[config.mk]
export PLATFORM = asap7
export DESIGN_NAME = seg_accumulator_axis
export DESIGN_NICKNAME = d
export VERILOG_FILES = /design/src/rtl/seg_acc_pkg.sv /design/src/rtl/bin2bcd_seq.sv /design/src/rtl/seg_accumulator_axis.sv
export SDC_FILE = /design/constraint.sdc
export NUM_CORES = 1
export LEC_CHECK = 0
export ABC_AREA = 1
export ABC_CLOCK_PERIOD_IN_PS = 251
export BUFFER_PORTS_ARGS = -buffer_cell BUFx3_ASAP7_75t_R
export CAP_MARGIN = 20
export CELL_PAD_IN_SITES_DETAIL_PLACEMENT = 2
export CELL_PAD_IN_SITES_GLOBAL_PLACEMENT = 2
export CORE_MARGIN = 1.2
export CORE_UTILIZATION = 35
export CORNER = BC
export CTS_CLUSTER_DIAMETER = 25
export DETAILED_ROUTE_END_ITERATION = 12
export GPL_ROUTABILITY_DRIVEN = 0
export PLACE_DENSITY = 0.87
export REMOVE_ABC_BUFFERS = 1
export SYNTH_ARGS = -nofsm -noshare
export SYNTH_HDL_FRONTEND = slang
export SYNTH_SLANG_ARGS = --single-unit
export TNS_END_PERCENT = 20
[constraint.sdc]
# times in ps, capacitances in fF
create_clock -name clk -period 251 [get_ports clk]
set_input_delay 12.55 -clock clk [delete_from_list [all_inputs] [get_ports clk]]
set_output_delay 12.55 -clock clk [all_outputs]
set_load 1 [all_outputs]
[src/rtl/seg_acc_pkg.sv]
// Shared types and constants for the segment accumulator: FSM states,
// seven-segment codes (gfedcba, active-high) and the overflow threshold helper.
package seg_acc_pkg;

    typedef enum logic [1:0] {
        ACC,
        CONV,
        OUT
    } state_t;

    localparam logic [6:0] SEG_LUT [0:9] = '{
        7'b011_1111, 7'b000_0110, 7'b101_1011, 7'b100_1111, 7'b110_0110,
        7'b110_1101, 7'b111_1101, 7'b000_0111, 7'b111_1111, 7'b110_1111
    };

    localparam logic [6:0] SEG_BLANK = 7'b000_0000;

    function automatic logic [63:0] pow10(input int n);
        logic [63:0] p;
        p = 64'd1;
        for (int i = 0; i < n; i++) p = p * 64'd10;
        return p;
    endfunction

endpackage

[src/rtl/bin2bcd_seq.sv]
// Sequential double-dabble: binary to DIGITS BCD digits, one shift-add-3 step per cycle.
// Latency: W_SUM cycles after start, done held until the following edge; digits beyond DIGITS wrap (mod 10^DIGITS).
module bin2bcd_seq #(
    parameter  int W_SUM  = 7,
    parameter  int DIGITS = 3,
    localparam int CNTW   = $clog2(W_SUM + 1)
) (
    input  logic                  clk,
    input  logic                  rst,
    input  logic                  start,
    input  logic [W_SUM-1:0]      bin,
    output logic                  busy,
    output logic                  done,
    output logic [4*DIGITS-1:0]   bcd
);

    logic [W_SUM-1:0]           sh_q;
    logic [CNTW-1:0]            cnt_q;
    logic [4*DIGITS-1:0]        adj;
    logic [4*DIGITS+W_SUM-1:0]  shifted;

    assign done = busy && (cnt_q == '0);

    always_comb begin
        adj = bcd;
        for (int i = 0; i < DIGITS; i++) begin
            if (bcd[4*i +: 4] >= 4'd5) adj[4*i +: 4] = bcd[4*i +: 4] + 4'd3;
        end
    end

    // Carry out of the top digit is dropped, so the result is the value mod 10^DIGITS.
    assign shifted = {adj, sh_q} << 1;

    always_ff @(posedge clk) begin
        if (rst) begin
            busy  <= 1'b0;
            cnt_q <= '0;
            sh_q  <= '0;
            bcd   <= '0;
        end else if (start) begin
            busy  <= 1'b1;
            cnt_q <= CNTW'(W_SUM);
            sh_q  <= bin;
            bcd   <= '0;
        end else if (busy) begin
            if (cnt_q == '0) begin
                busy <= 1'b0;
            end else begin
                {bcd, sh_q} <= shifted;
                cnt_q       <= cnt_q - CNTW'(1);
            end
        end
    end

endmodule

[src/rtl/seg_accumulator_axis.sv]
// AXIS window accumulator with DIGITS seven-segment output; SEG_ACC_BLANK_EN blanks leading zeros.
// Latency: closing beat at edge T gives m_valid at edge T+W_SUM+1; s_ready is low from close until after the output handshake.
module seg_accumulator_axis
    import seg_acc_pkg::*;
#(
    parameter  int WIDTH     = 3,
    parameter  int MAX_STEPS = 10,
    parameter  int DIGITS    = 3,
    localparam int W_SUM     = WIDTH + $clog2(MAX_STEPS),
    localparam int CW        = $clog2(MAX_STEPS + 1)
) (
    input  logic                  clk,
    input  logic                  rst,
    input  logic [CW-1:0]         cfg_steps,
    input  logic                  s_valid,
    output logic                  s_ready,
    input  logic [WIDTH-1:0]      s_data,
    input  logic                  s_last,
    output logic                  m_valid,
    input  logic                  m_ready,
    output logic [DIGITS*7-1:0]   m_data,
    output logic [W_SUM-1:0]      m_sum,
    output logic [CW-1:0]         m_count,
    output logic                  m_ovf
);

    localparam logic [63:0] OVF_LIM = pow10(DIGITS) - 64'd1;
`ifdef SEG_ACC_BLANK_EN
    localparam logic [DIGITS*7-1:0] SEG_RESET = {{(DIGITS-1){SEG_BLANK}}, SEG_LUT[0]};
`else
    localparam logic [DIGITS*7-1:0] SEG_RESET = {DIGITS{SEG_LUT[0]}};
`endif

    state_t                state;
    logic [W_SUM-1:0]      sum_q, sum_nxt;
    logic [CW-1:0]         count_q, count_nxt, steps_q, steps_eff;
    logic                  accept, close;
    logic                  conv_busy, conv_done;
    logic [4*DIGITS-1:0]   bcd;
    logic [DIGITS*7-1:0]   seg_nxt;

    assign s_ready = (state == ACC) && !rst;
    assign accept  = s_valid && s_ready;

    // count_q == 0 marks the first beat of a window: load instead of add, latch the clamped length.
    always_comb begin
        steps_eff = steps_q;
        count_nxt = count_q + CW'(1);
        sum_nxt   = sum_q + W_SUM'(s_data);
        if (count_q == '0) begin
            count_nxt = CW'(1);
            sum_nxt   = W_SUM'(s_data);
            if (cfg_steps == '0)                 steps_eff = CW'(1);
            else if (cfg_steps > CW'(MAX_STEPS)) steps_eff = CW'(MAX_STEPS);
            else                                 steps_eff = cfg_steps;
        end
    end

    assign close = accept && ((count_nxt == steps_eff) || s_last);

    bin2bcd_seq #(
        .W_SUM  (W_SUM),
        .DIGITS (DIGITS)
    ) u_bin2bcd (
        .clk   (clk),
        .rst   (rst),
        .start (close && !conv_busy),
        .bin   (sum_nxt),
        .busy  (conv_busy),
        .done  (conv_done),
        .bcd   (bcd)
    );

`ifdef SEG_ACC_BLANK_EN
    logic lead_zero;
`endif

    always_comb begin
        seg_nxt = '0;
`ifdef SEG_ACC_BLANK_EN
        lead_zero = 1'b1;
`endif
        for (int i = DIGITS - 1; i >= 0; i--) begin
            seg_nxt[7*i +: 7] = SEG_LUT[bcd[4*i +: 4]];
`ifdef SEG_ACC_BLANK_EN
            if (i != 0 && lead_zero && bcd[4*i +: 4] == 4'd0) seg_nxt[7*i +: 7] = SEG_BLANK;
            else lead_zero = 1'b0;
`endif
        end
    end

    always_ff @(posedge clk) begin
        if (rst) begin
            state   <= ACC;
            sum_q   <= '0;
            count_q <= '0;
            steps_q <= '0;
            m_valid <= 1'b0;
            m_data  <= SEG_RESET;
            m_sum   <= '0;
            m_count <= '0;
            m_ovf   <= 1'b0;
        end else begin
            case (state)
                ACC: begin
                    if (accept) begin
                        sum_q   <= sum_nxt;
                        count_q <= count_nxt;
                        steps_q <= steps_eff;
                        if (close) state <= CONV;
                    end
                end
                CONV: begin
                    if (conv_done) begin
                        m_valid <= 1'b1;
                        m_data  <= seg_nxt;
                        m_sum   <= sum_q;
                        m_count <= count_q;
                        m_ovf   <= 64'(sum_q) > OVF_LIM;
                        state   <= OUT;
                    end
                end
                OUT: begin
                    if (m_ready) begin
                        m_valid <= 1'b0;
                        count_q <= '0;
                        state   <= ACC;
                    end
                end
                default: state <= ACC;
            endcase
        end
    end

endmodule
# After elaboration in Yosys (flattened, before gate mapping)
# Memory sizes are Yosys's and may differ from the RTL's. A register that Yosys moved wholly into a read port is not among the register bits.
# Index checks and enable logic that the tools add are counted.
# word_totals
regBits,52
rom_bits,336
word_cells,87
n_memories,3
# memory_table
name,depth,width,rd,rd_clocked_by_memory_dff,write_ports,line_no,text
(name not given),16,7,1,1,0,seg_accumulator_axis.sv:84,seg_nxt[7*i +: 7] = SEG_LUT[bcd[4*i +: 4]];
(name not given),16,7,1,1,0,seg_accumulator_axis.sv:84,
(name not given),16,7,1,1,0,seg_accumulator_axis.sv:84,
# classes
addsub,6
order_cmp,4
eq_ne,8
n_mux,28
bitwise_logic,4
n_reduce_logical,23
# ops
cell,count
4-bit two-way mux,8
7-bit two-way mux,4
4-bit inverter with 5-bit output,3
"4-bit by 3-bit >= comparator with 1-bit output, second input constant",3
3-bit two-way mux,4
"4-bit by 2-bit adder with 4-bit output, second input constant",2
4-bit logical NOT,2
2-bit two-way mux,4
"2-bit inequality test, second input constant",4
4-bit one-hot mux with 2 select lines,1
2-bit AND reduction,4
7-bit by 3-bit adder with 7-bit output,1
2-bit one-hot mux with 3 select lines,1
3-bit AND reduction,2
2-bit nonzero test,3
1-bit logical AND,5
1-bit two-way mux,5
"4-bit by 1-bit adder with 4-bit output, second input constant",1
4-bit equality test,1
"4-bit greater-than comparator, second input constant",1
4-bit AND reduction,1
"3-bit by 2-bit adder with 3-bit output, second input constant",1
3-bit logical NOT,1
"3-bit by 1-bit subtractor with 3-bit output, second input constant",1
other kinds (9),10

# Longest topological paths before layout
# Gate-level depths: netlist of run 1.
# depth
word_depth,10
depth_mapped,12

# Cells and area by module
# A second synthesis of run 1 with hierarchy kept.
# hier_totals
cells_unflattened,513
area_unflattened_um2,60.230
# modules_own_cells
mod,instances,cells_each,area_each_um2
seg_accumulator_axis,1,342,39.570
bin2bcd_seq,1,171,20.660

# Worst setup path after synthesis of run 1
# OpenSTA, ideal clock, no wires.
# synth_timing
kind,register to register
from,register count_q[0]
to,register u_bin2bcd.busy
setup_ps,15.2
arrival_time_ps,230.0
required_ps,235.8
slack_ps,5.8
stages_incl_launch_ff,10
n_path_buf,0
period_less_slack_ps,245.2
cell_sequence,DFFHQNx1 > NOR2x1 > NAND2x1 > XOR2x2 > XOR2x2 > NAND2x1 > OAI21x1 > NAND2x1 > NOR2x1 > OA21x2
# synth_between
elab_chain_len,7
elab_cells_between_ends,9
classes_between,add/sub: 1; eq/ne: 1; mux: 3; reduce/logical: 4
# synth_lines
element,line_no,text
start: declaration,seg_accumulator_axis.sv:36,"logic [CW-1:0] count_q, count_nxt, steps_q, steps_eff;"
start signal: assignment,seg_accumulator_axis.sv:108,count_q <= count_nxt;
4-bit by 1-bit adder with 4-bit output / 4-bit logical NOT (equally long branches),"seg_accumulator_axis.sv:48, seg_accumulator_axis.sv:50",
4-bit two-way mux,seg_accumulator_axis.sv:50,if (count_q == '0) begin
4-bit equality test (*),seg_accumulator_axis.sv:59,assign close = accept && ((count_nxt == steps_eff) || s_last);
1-bit logical OR (*),seg_accumulator_axis.sv:59,
1-bit logical AND (*),seg_accumulator_axis.sv:59,
1-bit logical AND (*),seg_accumulator_axis.sv:67,".start (close && !conv_busy),"
1-bit two-way mux (*),bin2bcd_seq.sv:40,end else if (start) begin
end signal: assignment,bin2bcd_seq.sv:36,busy <= 1'b0;
end signal: assignment,bin2bcd_seq.sv:41,busy <= 1'b1;
end signal: assignment,bin2bcd_seq.sv:47,busy <= 1'b0;
end: declaration,bin2bcd_seq.sv:12,"output logic busy,"
# Mark *: on every way between the ends. The rest lies on a longest branch, timed or not.
# A chain may end at the register's enable or synchronous reset.

# Worst setup path in the final report of run 1
# layout_timing
from,register count_q[2]
to,register u_bin2bcd.bcd[1]
# layout_between
elab_chain_len,7
elab_cells_between_ends,9
classes_between,add/sub: 1; eq/ne: 1; mux: 2; reduce/logical: 5
# layout_lines
element,line_no,text
4-bit by 1-bit adder with 4-bit output / 4-bit logical NOT (equally long branches),"seg_accumulator_axis.sv:48, seg_accumulator_axis.sv:50",
4-bit two-way mux,seg_accumulator_axis.sv:50,
4-bit equality test (*),seg_accumulator_axis.sv:59,
1-bit logical OR (*),seg_accumulator_axis.sv:59,
1-bit logical AND (*),seg_accumulator_axis.sv:59,
1-bit logical AND (*),seg_accumulator_axis.sv:67,
2-bit OR reduction (no line) (*),-,
end signal: assignment,bin2bcd_seq.sv:49,"{bcd, sh_q} <= shifted;"
end: declaration,bin2bcd_seq.sv:14,output logic [4*DIGITS-1:0] bcd
# Marks and branches as above.

==> flow_summary_export.csv, run 1 <==
group,metric,value,unit
status,run_status,"finished, final reports clean",
critical_path,r2r-end,"u_bin2bcd.bcd[1]$_SDFFE_PP0P_",
finish,fillers,1026,
critical_path,reg2reg_from,"count_q[2]$_SDFFE_PP0P_",
routing,drt_iter0_drc,50,
clock_network,cts_tree,"done",
placed_design,post_dp_cell_area,64.5,µm²
die,initial_core_util,0.358,
timing,rsz0062_at_grt,"no",
timing,fin_crit_sh,0.960,
placed_design,dp_hpwl,869,µm
die,num_rows,47,
clock_network,clk_pin_slew,17,ps
global_routing,grtUsageTotal,0.0658,
critical_path,worst-setup-path-type,"reg2reg",
routing,dr.max_layer_used,"M5",
logic_synthesis,ys_top_cells_by_area,"DFFHQNx1 (37%), OA21x2 (9.0%), INVx1 (7.0%)",
routing,postRouteWirelength,1210,µm
logic_synthesis,ys_seq_area_frac,0.366,
timing,drv_slew,0,
routing,dr_wl_m3,603,µm
min_path,holdPathEnd,"state[0]$_SDFFE_PP0P_",
timing,tightest_slew,80.1,ps
critical_path,worstPathCellList,"INVx1 -> NAND2x1 -> XOR2x2 -> XOR2x2 -> NAND2x1 -> OAI21x1 -> NAND3x2 -> NAND2x2 -> AOI211x1",
critical_path,critPathMaxFanout,11,
logic_synthesis,async_reset_ff_frac,0,
die,die_h,15.3,µm
finish,diodes,0,
routing,final_antenna_net_count,0,
timing,finalHoldViolations,0,
timing,period_minus_slack,241,ps
logic_synthesis,ys_types,29,
die,die_area,234,µm²
finish,drive_gt1_frac,0.350,
timing,fin_skew,3.01,ps
die,pin_count,47,
timing,hold_ws,0.407,ps
clock_network,clock_path_buffers,2,
logic_synthesis,avgSynthCellArea,0.121,µm²
global_routing,grt_max_degree,35,
clock_network,htreeDepth,3,
critical_path,crit_buf_inv,1,
critical_path,slowest_stage,"DFFHQNx1",
routing,wl_per_cell,1.89,µm
logic_synthesis,synth_top_area_frac,0.366,
logic_synthesis,synth_warnings,1,
logic_synthesis,synth.most_common_cell,"INVx1",
power,total_power,953,µW
global_routing,grt.overflow.total,0,
die,coreArea,162,µm²
routing,num_vias,4098,
flow_run,maxCapViolations,0,
timing,max_freq,4.15,GHz
critical_path,crit_family,"simple AND/OR/NAND/NOR gates",
placed_design,port_buffers,45,
timing,tns,0,ps
finish,final_cell_area,67.3,µm²
power,power_density,14200,mW/mm²
timing,slew-limit-headroom,0.750,
finish,fin_nets,555,
logic_synthesis,synthTopCellsByCount,"INVx1 (93), DFFHQNx1 (73), OA21x2 (51)",
routing,dr.pass1.iters,2,
logic_synthesis,synthFlopType,"DFFHQNx1",
min_path,hp-class,"in2reg",
routing,vias_per_cell,6.40,
critical_path,regToRegSetupSlack,10,ps
finish,syn_to_final_growth,15.7,%
global_routing,grt_pass1_wl,1990,µm
min_path,hold_start,"s_last",
global_routing,grt_pass1_vias,4193,
logic_synthesis,synth_cells,480,
routing,route.m4.wl,58,µm
critical_path,reg2reg_depth,9,
power,vdd_drop_max,2.74,mV
critical_path,worstSetupEndpointType,"flop",
logic_synthesis,syn_area,58.1,µm²
critical_path,crit_required,285,ps
min_path,whs_path_depth,5,
clock_network,cts.sinks,73,
logic_synthesis,ys_ff_latch,73,
routing,wirelength_m2,515,µm
clock_network,root_buffer,"BUFx4",
clock_network,cts_buffers,9,
critical_path,startpoint_type,"flop",
timing,setup_violations,0,
critical_path,arrival,275,ps
clock_network,insertion_delay,48,ps
power,power.leakage,0.0466,µW
logic_synthesis,synth_top_area_cell,"DFFHQNx1",
critical_path,slowest_delay,49,ps
die,die_w,15.3,µm
finish,fin_util,0.414,
routing,drc,0,
==> cells by family (layout without fill, tap and decap cells) <==
group | Yosys count | after routing | synth area share
AOI/OAI and AO/OA | 167 | 167 | 0.312
xor gates and xnor gates | 10 | 10 | 0.0276
adders and majority gates | 2 | 2 | 0.00702
and+or+nand+nor | 112 | 113 | 0.186
buffers and inverters | 115 | 180 | 0.100
other | 1 | 1 | 0.000752
DFF | 73 | 73 | 0.366
==> where the power goes <==
part           internal, µW  leakage, µW  switching [µW]  total (µW)
Sequential              455       0.0113            11.3         467
Clock                   166      0.00141             157         323
Combinational          71.4       0.0339            92.5         164
==> cell usage in the layout, fill, tap and decap left out, types with 2 or more instances in the layout <==
master     n
AOI211x1   9
DFFHQNx1  71
AND2x2    25
BUFx2     12
OR3x1      2
DFFHQNx2   2
NAND3x1    7
OAI21x1   17
XOR2x2    10
AO221x1    3
BUFx12     2
AO32x1     4
NAND2x2    5
FAx1       2
AO21x1    45
NOR2x1    38
AND3x1    10
BUFx4      9
AOI21x1   29
NAND2x1   21
NOR2x2     2
BUFx3     60
OA21x2    51
INVx1     93
OA211x2    7
==> flip-flops by register name, indices dropped and copies added, names as in the netlist <==
register         cells
u_bin2bcd.sh_q       7
sum_q                7
m_sum                7
u_bin2bcd.bcd       12
steps_q              4
m_valid              1
m_count              4
count_q              4
u_bin2bcd.cnt_q      3
m_data              21
u_bin2bcd.busy       1
state                2
==> worst max-delay path by stage <==
stage	startpoint	to	slack, ps	cells after the start
after floorplan	u_bin2bcd.busy$_SDFF_PP0_	m_data[0]$_SDFFE_PP1P_	-75	6
after global placement	count_q[0]$_SDFFE_PP0P_	u_bin2bcd.cnt_q[1]$_SDFFE_PP0P_	2	10
after detailed placement	count_q[2]$_SDFFE_PP0P_	u_bin2bcd.cnt_q[1]$_SDFFE_PP0P_	-5	9
after CTS	count_q[2]$_SDFFE_PP0P_	u_bin2bcd.sh_q[1]$_SDFFE_PP0P_	6	10
after global routing	count_q[3]$_SDFFE_PP0P_	u_bin2bcd.bcd[9]$_SDFFE_PP0P_	0.2	10
final	count_q[2]$_SDFFE_PP0P_	u_bin2bcd.bcd[1]$_SDFFE_PP0P_	10	9
==> final cells by class <==
class                   count  area [µm²]  share of cell area
multi-input cells         292        31.2               0.463
flip-flops and latches     73        21.3               0.317
repair buffers             70        6.05              0.0899
inverters                  94        4.16              0.0618
well taps                  94        2.74              0.0407
clock buffers              15        1.72              0.0256
clock inverters             1      0.0729             0.00108
tie cells                   1      0.0437            0.000650
==> metal layers <==
metal,GRT usage,up-vias
M1,-,1666
M2,0.145,2282
M3,0.137,117
M4,0.0170,33
M5,0.0206,0
M6,0,0
M7,0,-
==> through the flow <==
step | cells | setup slack (ps)
final | 640 | 9.96
after global placement | 613 | 1.65
after detailed placement | 613 | -4.53
after floorplan | 459 | -75.0
after CTS | 638 | 5.75
after global routing | 640 | 0.214
==> worst reg2reg max path, delay by kind of cell (launching register included) <==
kind,cells,stage delay [ps]
XOR/XNOR,2,48
buffers and inverters,1,20
AO/OA/AOI/OAI,2,35
AND/OR/NAND/NOR,4,77
flip-flops,1,49
==> what timing repair did <==
action	in CTS	in global routing
endpoints found under the hold margin	8	0
hold buffers	9	0
gates resized for setup	1	3
setup buffers	0	1
endpoints found under the setup margin	9	8
gates cloned	0	1
Note: power is estimated with default switching activity, not from simulation.
==> run 2, diff against run 1 <==
- CELL_PAD_IN_SITES_DETAIL_PLACEMENT: 2 -> not set
- CELL_PAD_IN_SITES_GLOBAL_PLACEMENT: 2 -> not set
- CORE_MARGIN: 1.2 -> not set
- CORE_UTILIZATION: 35 -> 39
- PLACE_DENSITY: 0.87 -> 0.69
==> run 2 against run 1 <==
Against the previous run:
- clock power increased by 2%
- total power increased by 0.28%
- critical path depth increased by 1
- highest routed layer unchanged
- clock skew decreased by 0.26 ps
- largest cell class unchanged
- fmax increased by 0.10%
- critical path type unchanged
- cell count decreased by 1.9%
- die area decreased by 14%
- critical endpoint is now u_bin2bcd.sh_q[2]$_SDFFE_PP0P_
- utilization increased by 4.8 points
==> flow_summary_export.csv, run 2 (same netlist as run 1, synthesis figures left out) <==
group,metric,value,unit
critical_path,startpoint_type,"flop",
global_routing,grt.overflow.total,0,
finish,fin_nets,551,
die,coreArea,144,µm²
die,pin_count,47,
timing,tightest_slew,80.0,ps
routing,final_antenna_net_count,0,
clock_network,cts.sinks,73,
routing,num_vias,3955,
critical_path,crit_path_frequent_cell,"NAND2x1",
critical_path,arrival,275,ps
routing,wl_per_cell,1.61,µm
clock_network,root_buffer,"BUFx4",
critical_path,crit_family,"simple AND/OR/NAND/NOR gates",
clock_network,clk_pin_slew,16,ps
status,run_status,"finished, final reports clean",
routing,route.m4.wl,66,µm
placed_design,dp_cells,605,
routing,drc,0,
placed_design,dp_hpwl,724,µm
finish,diodes,0,
global_routing,grtUsageTotal,0.0655,
finish,final_cell_mix,"INVx1 (93), DFFHQNx1 (71), BUFx3 (56), OA21x2 (51), AO21x1 (45)",
flow_run,maxCapViolations,0,
critical_path,slowest_stage,"DFFHQNx1",
power,power.share.sequential,0.488,
power,total_power,956,µW
finish,top_regs,"m_data: 21 flops, u_bin2bcd.bcd: 12 flops",
finish,layout_commonest_cell,"INVx1",
power,pwr-share-clk,0.345,
critical_path,crit_required,285,ps
finish,largest_register_ffs,21,
clock_network,cts_tree,"done",
clock_network,post-cts-setup-buffers,0,
critical_path,worst-setup-path-type,"reg2reg",
clock_network,cts_buffers,9,
routing,dr_wl_m3,490,µm
critical_path,worstSetupEndpointType,"flop",
critical_path,crit_buf_inv,1,
timing,max_freq,4.15,GHz
routing,postRouteWirelength,1010,µm
die,die_h,14.2,µm
clock_network,clock_path_buffers,2,
power,power_switching,253,µW
timing,drv_slew,0,
die,die_w,14.2,µm
routing,drt_iter0_drc,41,
die,num_rows,44,
finish,syn_to_final_growth,14.8,%
timing,rsz0062_at_grt,"no",
clock_network,insertion_delay,47,ps
timing,setup_violations,0,
power,power_density,14300,mW/mm²
global_routing,grt_pass1_vias,3805,
placed_design,port_buffers,45,
critical_path,regToRegSetupSlack,10,ps
timing,fin_skew,2.75,ps
timing,finalHoldViolations,0,
routing,dr.pass1.iters,3,
power,intPower,703,µW
finish,drive_gt1_frac,0.343,
min_path,hp-class,"in2reg",
critical_path,worstPathCellList,"INVx1 -> NAND2x1 -> XOR2x2 -> XOR2x2 -> NAND2x1 -> OAI21x1 -> NAND2x1 -> NOR2x2 -> AOI21x1 -> AOI21x1",
timing,hold_ws,2.29,ps
global_routing,grt_max_degree,35,
die,initial_core_util,0.403,
power,power.leakage,0.0464,µW
power,combPwrFrac,0.167,
finish,top_register,"m_data",
routing,wirelength_m2,427,µm
timing,tns,0,ps
die,die_area,202,µm²
routing,vias_per_cell,6.30,
timing,slew-limit-headroom,0.750,
clock_network,htreeDepth,3,
critical_path,slowest_delay,50,ps
critical_path,critPathMaxFanout,9,
finish,stdcell_count,628,
global_routing,grt_pass1_wl,1680,µm
power,p_sw_frac,0.264,
power,vdd_drop_max,2.82,mV
timing,fin_crit_sh,0.959,
timing,period_minus_slack,241,ps
==> run 2: repair_timing <==
item / CTS / global route
setup endpoints to repair: 9 / 3
resized for setup: 1 / 2
endpoints found under the hold margin: 8 / 0
hold buffers: 9 / 0
==> run 2: power groups by stage <==
stage	Combinational (µW)	Clock, µW	Sequential [µW]
floorplan	124	0	481
global placement	156	0	482
detailed placement	157	0	483
CTS	161	333	467
global route	168	348	467
finish	160	330	467
==> run 2: cell type report <==
cell class                 count  area [µm²]
sequential                    73        21.3
fill                         749        77.6
tie                            1      0.0437
timing repair buffer          67        5.85
multi-input combinational    291        31.0
tap                           88        2.57
clock inverter                 1      0.0729
inverter                      94        4.16
clock buffer                  13        1.74
==> run 2: per-stage QoR <==
stage	setup slack (ps)	cell area, µm²	utilization
2_1_floorplan	-75.0	56.5	-
3_3_place_gp	0.706	64.2	0.445
3_5_place_dp	-3.97	64.2	0.445
4_1_cts	6.93	66.7	0.462
5_1_grt	2.72	66.8	0.463
6_report	10.2	66.8	0.463
==> run 2: final timing paths <==
path / startpoint / endpoint / cells after the start
setup / recovery: count_q[2]$_SDFFE_PP0P_ / u_bin2bcd.sh_q[2]$_SDFFE_PP0P_ / 10
hold / removal: s_last / state[0]$_SDFFE_PP0P_ / 5
setup reg to reg: count_q[2]$_SDFFE_PP0P_ / u_bin2bcd.sh_q[2]$_SDFFE_PP0P_ / 10
hold reg to reg: m_data[16]$_SDFFE_PP1P_ / m_data[16]$_SDFFE_PP1P_ / 1
==> run 2: layer usage <==
metal	global-route usage	part of all wire	vias to the layer above
M2	0.146	0.42	2127
M6	0	0	0
M4	0.0245	0.065	33
M3	0.127	0.48	140
M5	0.0213	0.028	0
M1	-	-	1655
M7	0	0	-
==> run 2: tightest hold or removal path, cell delays in order <==
cell and delay [ps]:
BUFx3 10, INVx1 7, OAI21x1 9, NAND2x1 14, AOI21x1 8
==> run 3, diff against run 2 <==
- CTS_BUF_LIST: not set -> BUFx2_ASAP7_75t_R BUFx4_ASAP7_75t_R BUFx8_ASAP7_75t_R
==> run 3 against run 2 <==
Against the previous run:
- final area decreased by 0.70%
- register-to-register slack about the same
- global-route usage about the same
- clock skew increased by 0.25 ps
- largest cell class unchanged
- hold slack about the same
- sequential share of layout area increased by 0.22 points
- highest routed layer unchanged
- sequential power about the same
- total power decreased by 7.3%
==> flow_summary_export.csv, run 3 (same netlist as run 1, synthesis figures left out) <==
group,metric,value,unit
clock_network,clk_pin_slew,16,ps
min_path,hold_start,"s_last",
power,power_density,13400,mW/mm²
clock_network,post-cts-setup-buffers,0,
critical_path,worstSetupEndpointType,"flop",
status,run_status,"finished, final reports clean",
critical_path,startpoint_type,"flop",
finish,diodes,0,
die,die_h,14.2,µm
critical_path,crit_start,"count_q[2]$_SDFFE_PP0P_",
finish,fin_nets,551,
min_path,whs_path_depth,5,
min_path,hp-class,"in2reg",
critical_path,r2r-end,"u_bin2bcd.sh_q[2]$_SDFFE_PP0P_",
timing,slew-limit-headroom,0.753,
critical_path,reg2reg_depth,11,
routing,final_antenna_net_count,0,
clock_network,root_buffer,"BUFx4",
timing,setup_violations,0,
die,die_area,202,µm²
finish,layout_commonest_cell,"INVx1",
clock_network,cts_buffers,9,
flow_run,maxCapViolations,0,
routing,wl_per_cell,1.61,µm
finish,top_regs,"m_data: 21 flops, u_bin2bcd.bcd: 12 flops",
timing,finalHoldViolations,0,
clock_network,cts_tree,"done",
die,pin_count,47,
timing,fin_crit_sh,0.963,
global_routing,grt_pass1_wl,1690,µm
clock_network,insertion_delay,47,ps
placed_design,dp_hpwl,724,µm
timing,rsz0062_at_grt,"no",
routing,num_vias,3921,
routing,vias_per_cell,6.24,
critical_path,arrival,275,ps
power,total_power,887,µW
die,num_rows,44,
routing,postRouteWirelength,1010,µm
power,power.leakage,0.0459,µW
routing,drt_iter0_drc,52,
critical_path,worst-setup-path-type,"reg2reg",
critical_path,reg2reg_from,"count_q[2]$_SDFFE_PP0P_",
timing,max_freq,4.14,GHz
die,die_w,14.2,µm
power,vdd_drop_max,2.76,mV
placed_design,port_buffers,45,
finish,stdcell_count,628,
finish,final_cell_mix,"INVx1 (93), DFFHQNx1 (71), BUFx3 (56), OA21x2 (51), AO21x1 (45)",
critical_path,critPathMaxFanout,9,
finish,drive_gt1_frac,0.343,
finish,top_register,"m_data",
routing,dr.pass1.iters,4,
finish,largest_register_ffs,21,
min_path,holdPathEnd,"state[0]$_SDFFE_PP0P_",
timing,period_minus_slack,242,ps
timing,tightest_slew,79.0,ps
clock_network,clock_path_buffers,2,
global_routing,grt_max_degree,35,
critical_path,regToRegSetupSlack,9,ps
clock_network,htreeDepth,3,
timing,drv_slew,0,
die,initial_core_util,0.403,
timing,tns,0,ps
finish,syn_to_final_growth,14.0,%
critical_path,crit_required,285,ps
die,coreArea,144,µm²
clock_network,cts.sinks,73,
routing,drc,0,
global_routing,grtUsageTotal,0.0657,
global_routing,grt.overflow.total,0,
global_routing,grt_pass1_vias,3803,
timing,fin_skew,3.01,ps
placed_design,dp_cells,605,
[run 3: how the worst max path moves through the flow]
| stage | depth (start not counted) | to |
|---|---|---|
| 2_1_floorplan | 6 | m_data[0]$_SDFFE_PP1P_ |
| 3_3_place_gp | 9 | u_bin2bcd.cnt_q[1]$_SDFFE_PP0P_ |
| 3_5_place_dp | 10 | u_bin2bcd.busy$_SDFF_PP0_ |
| 4_1_cts | 11 | u_bin2bcd.sh_q[1]$_SDFFE_PP0P_ |
| 5_1_grt | 11 | u_bin2bcd.sh_q[2]$_SDFFE_PP0P_ |
| 6_report | 11 | u_bin2bcd.sh_q[2]$_SDFFE_PP0P_ |
[run 3: power breakdown]
group	internal, µW	switching, µW
sequential	456	11.1
clock	109	151
combinational	70.5	89.2
total	635	251
[run 3: cell type report]
type                            instances  area, µm²
Timing Repair Buffer                   67       5.85
Multi-Input combinational cell        291       31.0
Fill cell                             749       78.0
Inverter                               94       4.16
Sequential cell                        73       21.3
Tap cell                               88       2.57
Clock inverter                          4      0.248
Clock buffer                           10       1.09
Tie cell                                1     0.0437
[run 3: per-layer routing]
metal / routed length (µm) / track usage
M3: 488 / 0.128
M7: 0 / 0
M6: 0 / 0
M2: 423 / 0.146
M5: 28 / 0.0220
M4: 71 / 0.0239
[run 3: per-stage QoR]
stage	hold slack (ps)	util	area, µm²	setup slack [ps]
2_1_floorplan	7.28	-	56.5	-75.0
3_3_place_gp	34.7	0.445	64.2	0.706
3_5_place_dp	35.0	0.445	64.2	-3.97
4_1_cts	0.478	0.459	66.3	6.89
5_1_grt	0.301	0.459	66.3	1.79
6_report	2.28	0.459	66.3	9.35
[run 3: what timing repair did]
| item | CTS | global route |
|---|---|---|
| pin swaps | 0 | 0 |
| gates resized for setup | 1 | 2 |
| endpoints found under the hold margin | 8 | 0 |
| endpoints found under the setup margin | 9 | 4 |
| hold buffers | 9 | 0 |
[run 3: critical path: stages, from the launching register on]
cell	delay, ps
DFFHQNx1	48
NAND2x2	28
INVx4	8
NAND2x2	11
OAI21x1	11
XOR2x2	26
NAND2x1	7
OAI21x1	18
NAND2x1	19
NOR2x2	25
AOI21x1	12
AOI21x1	10
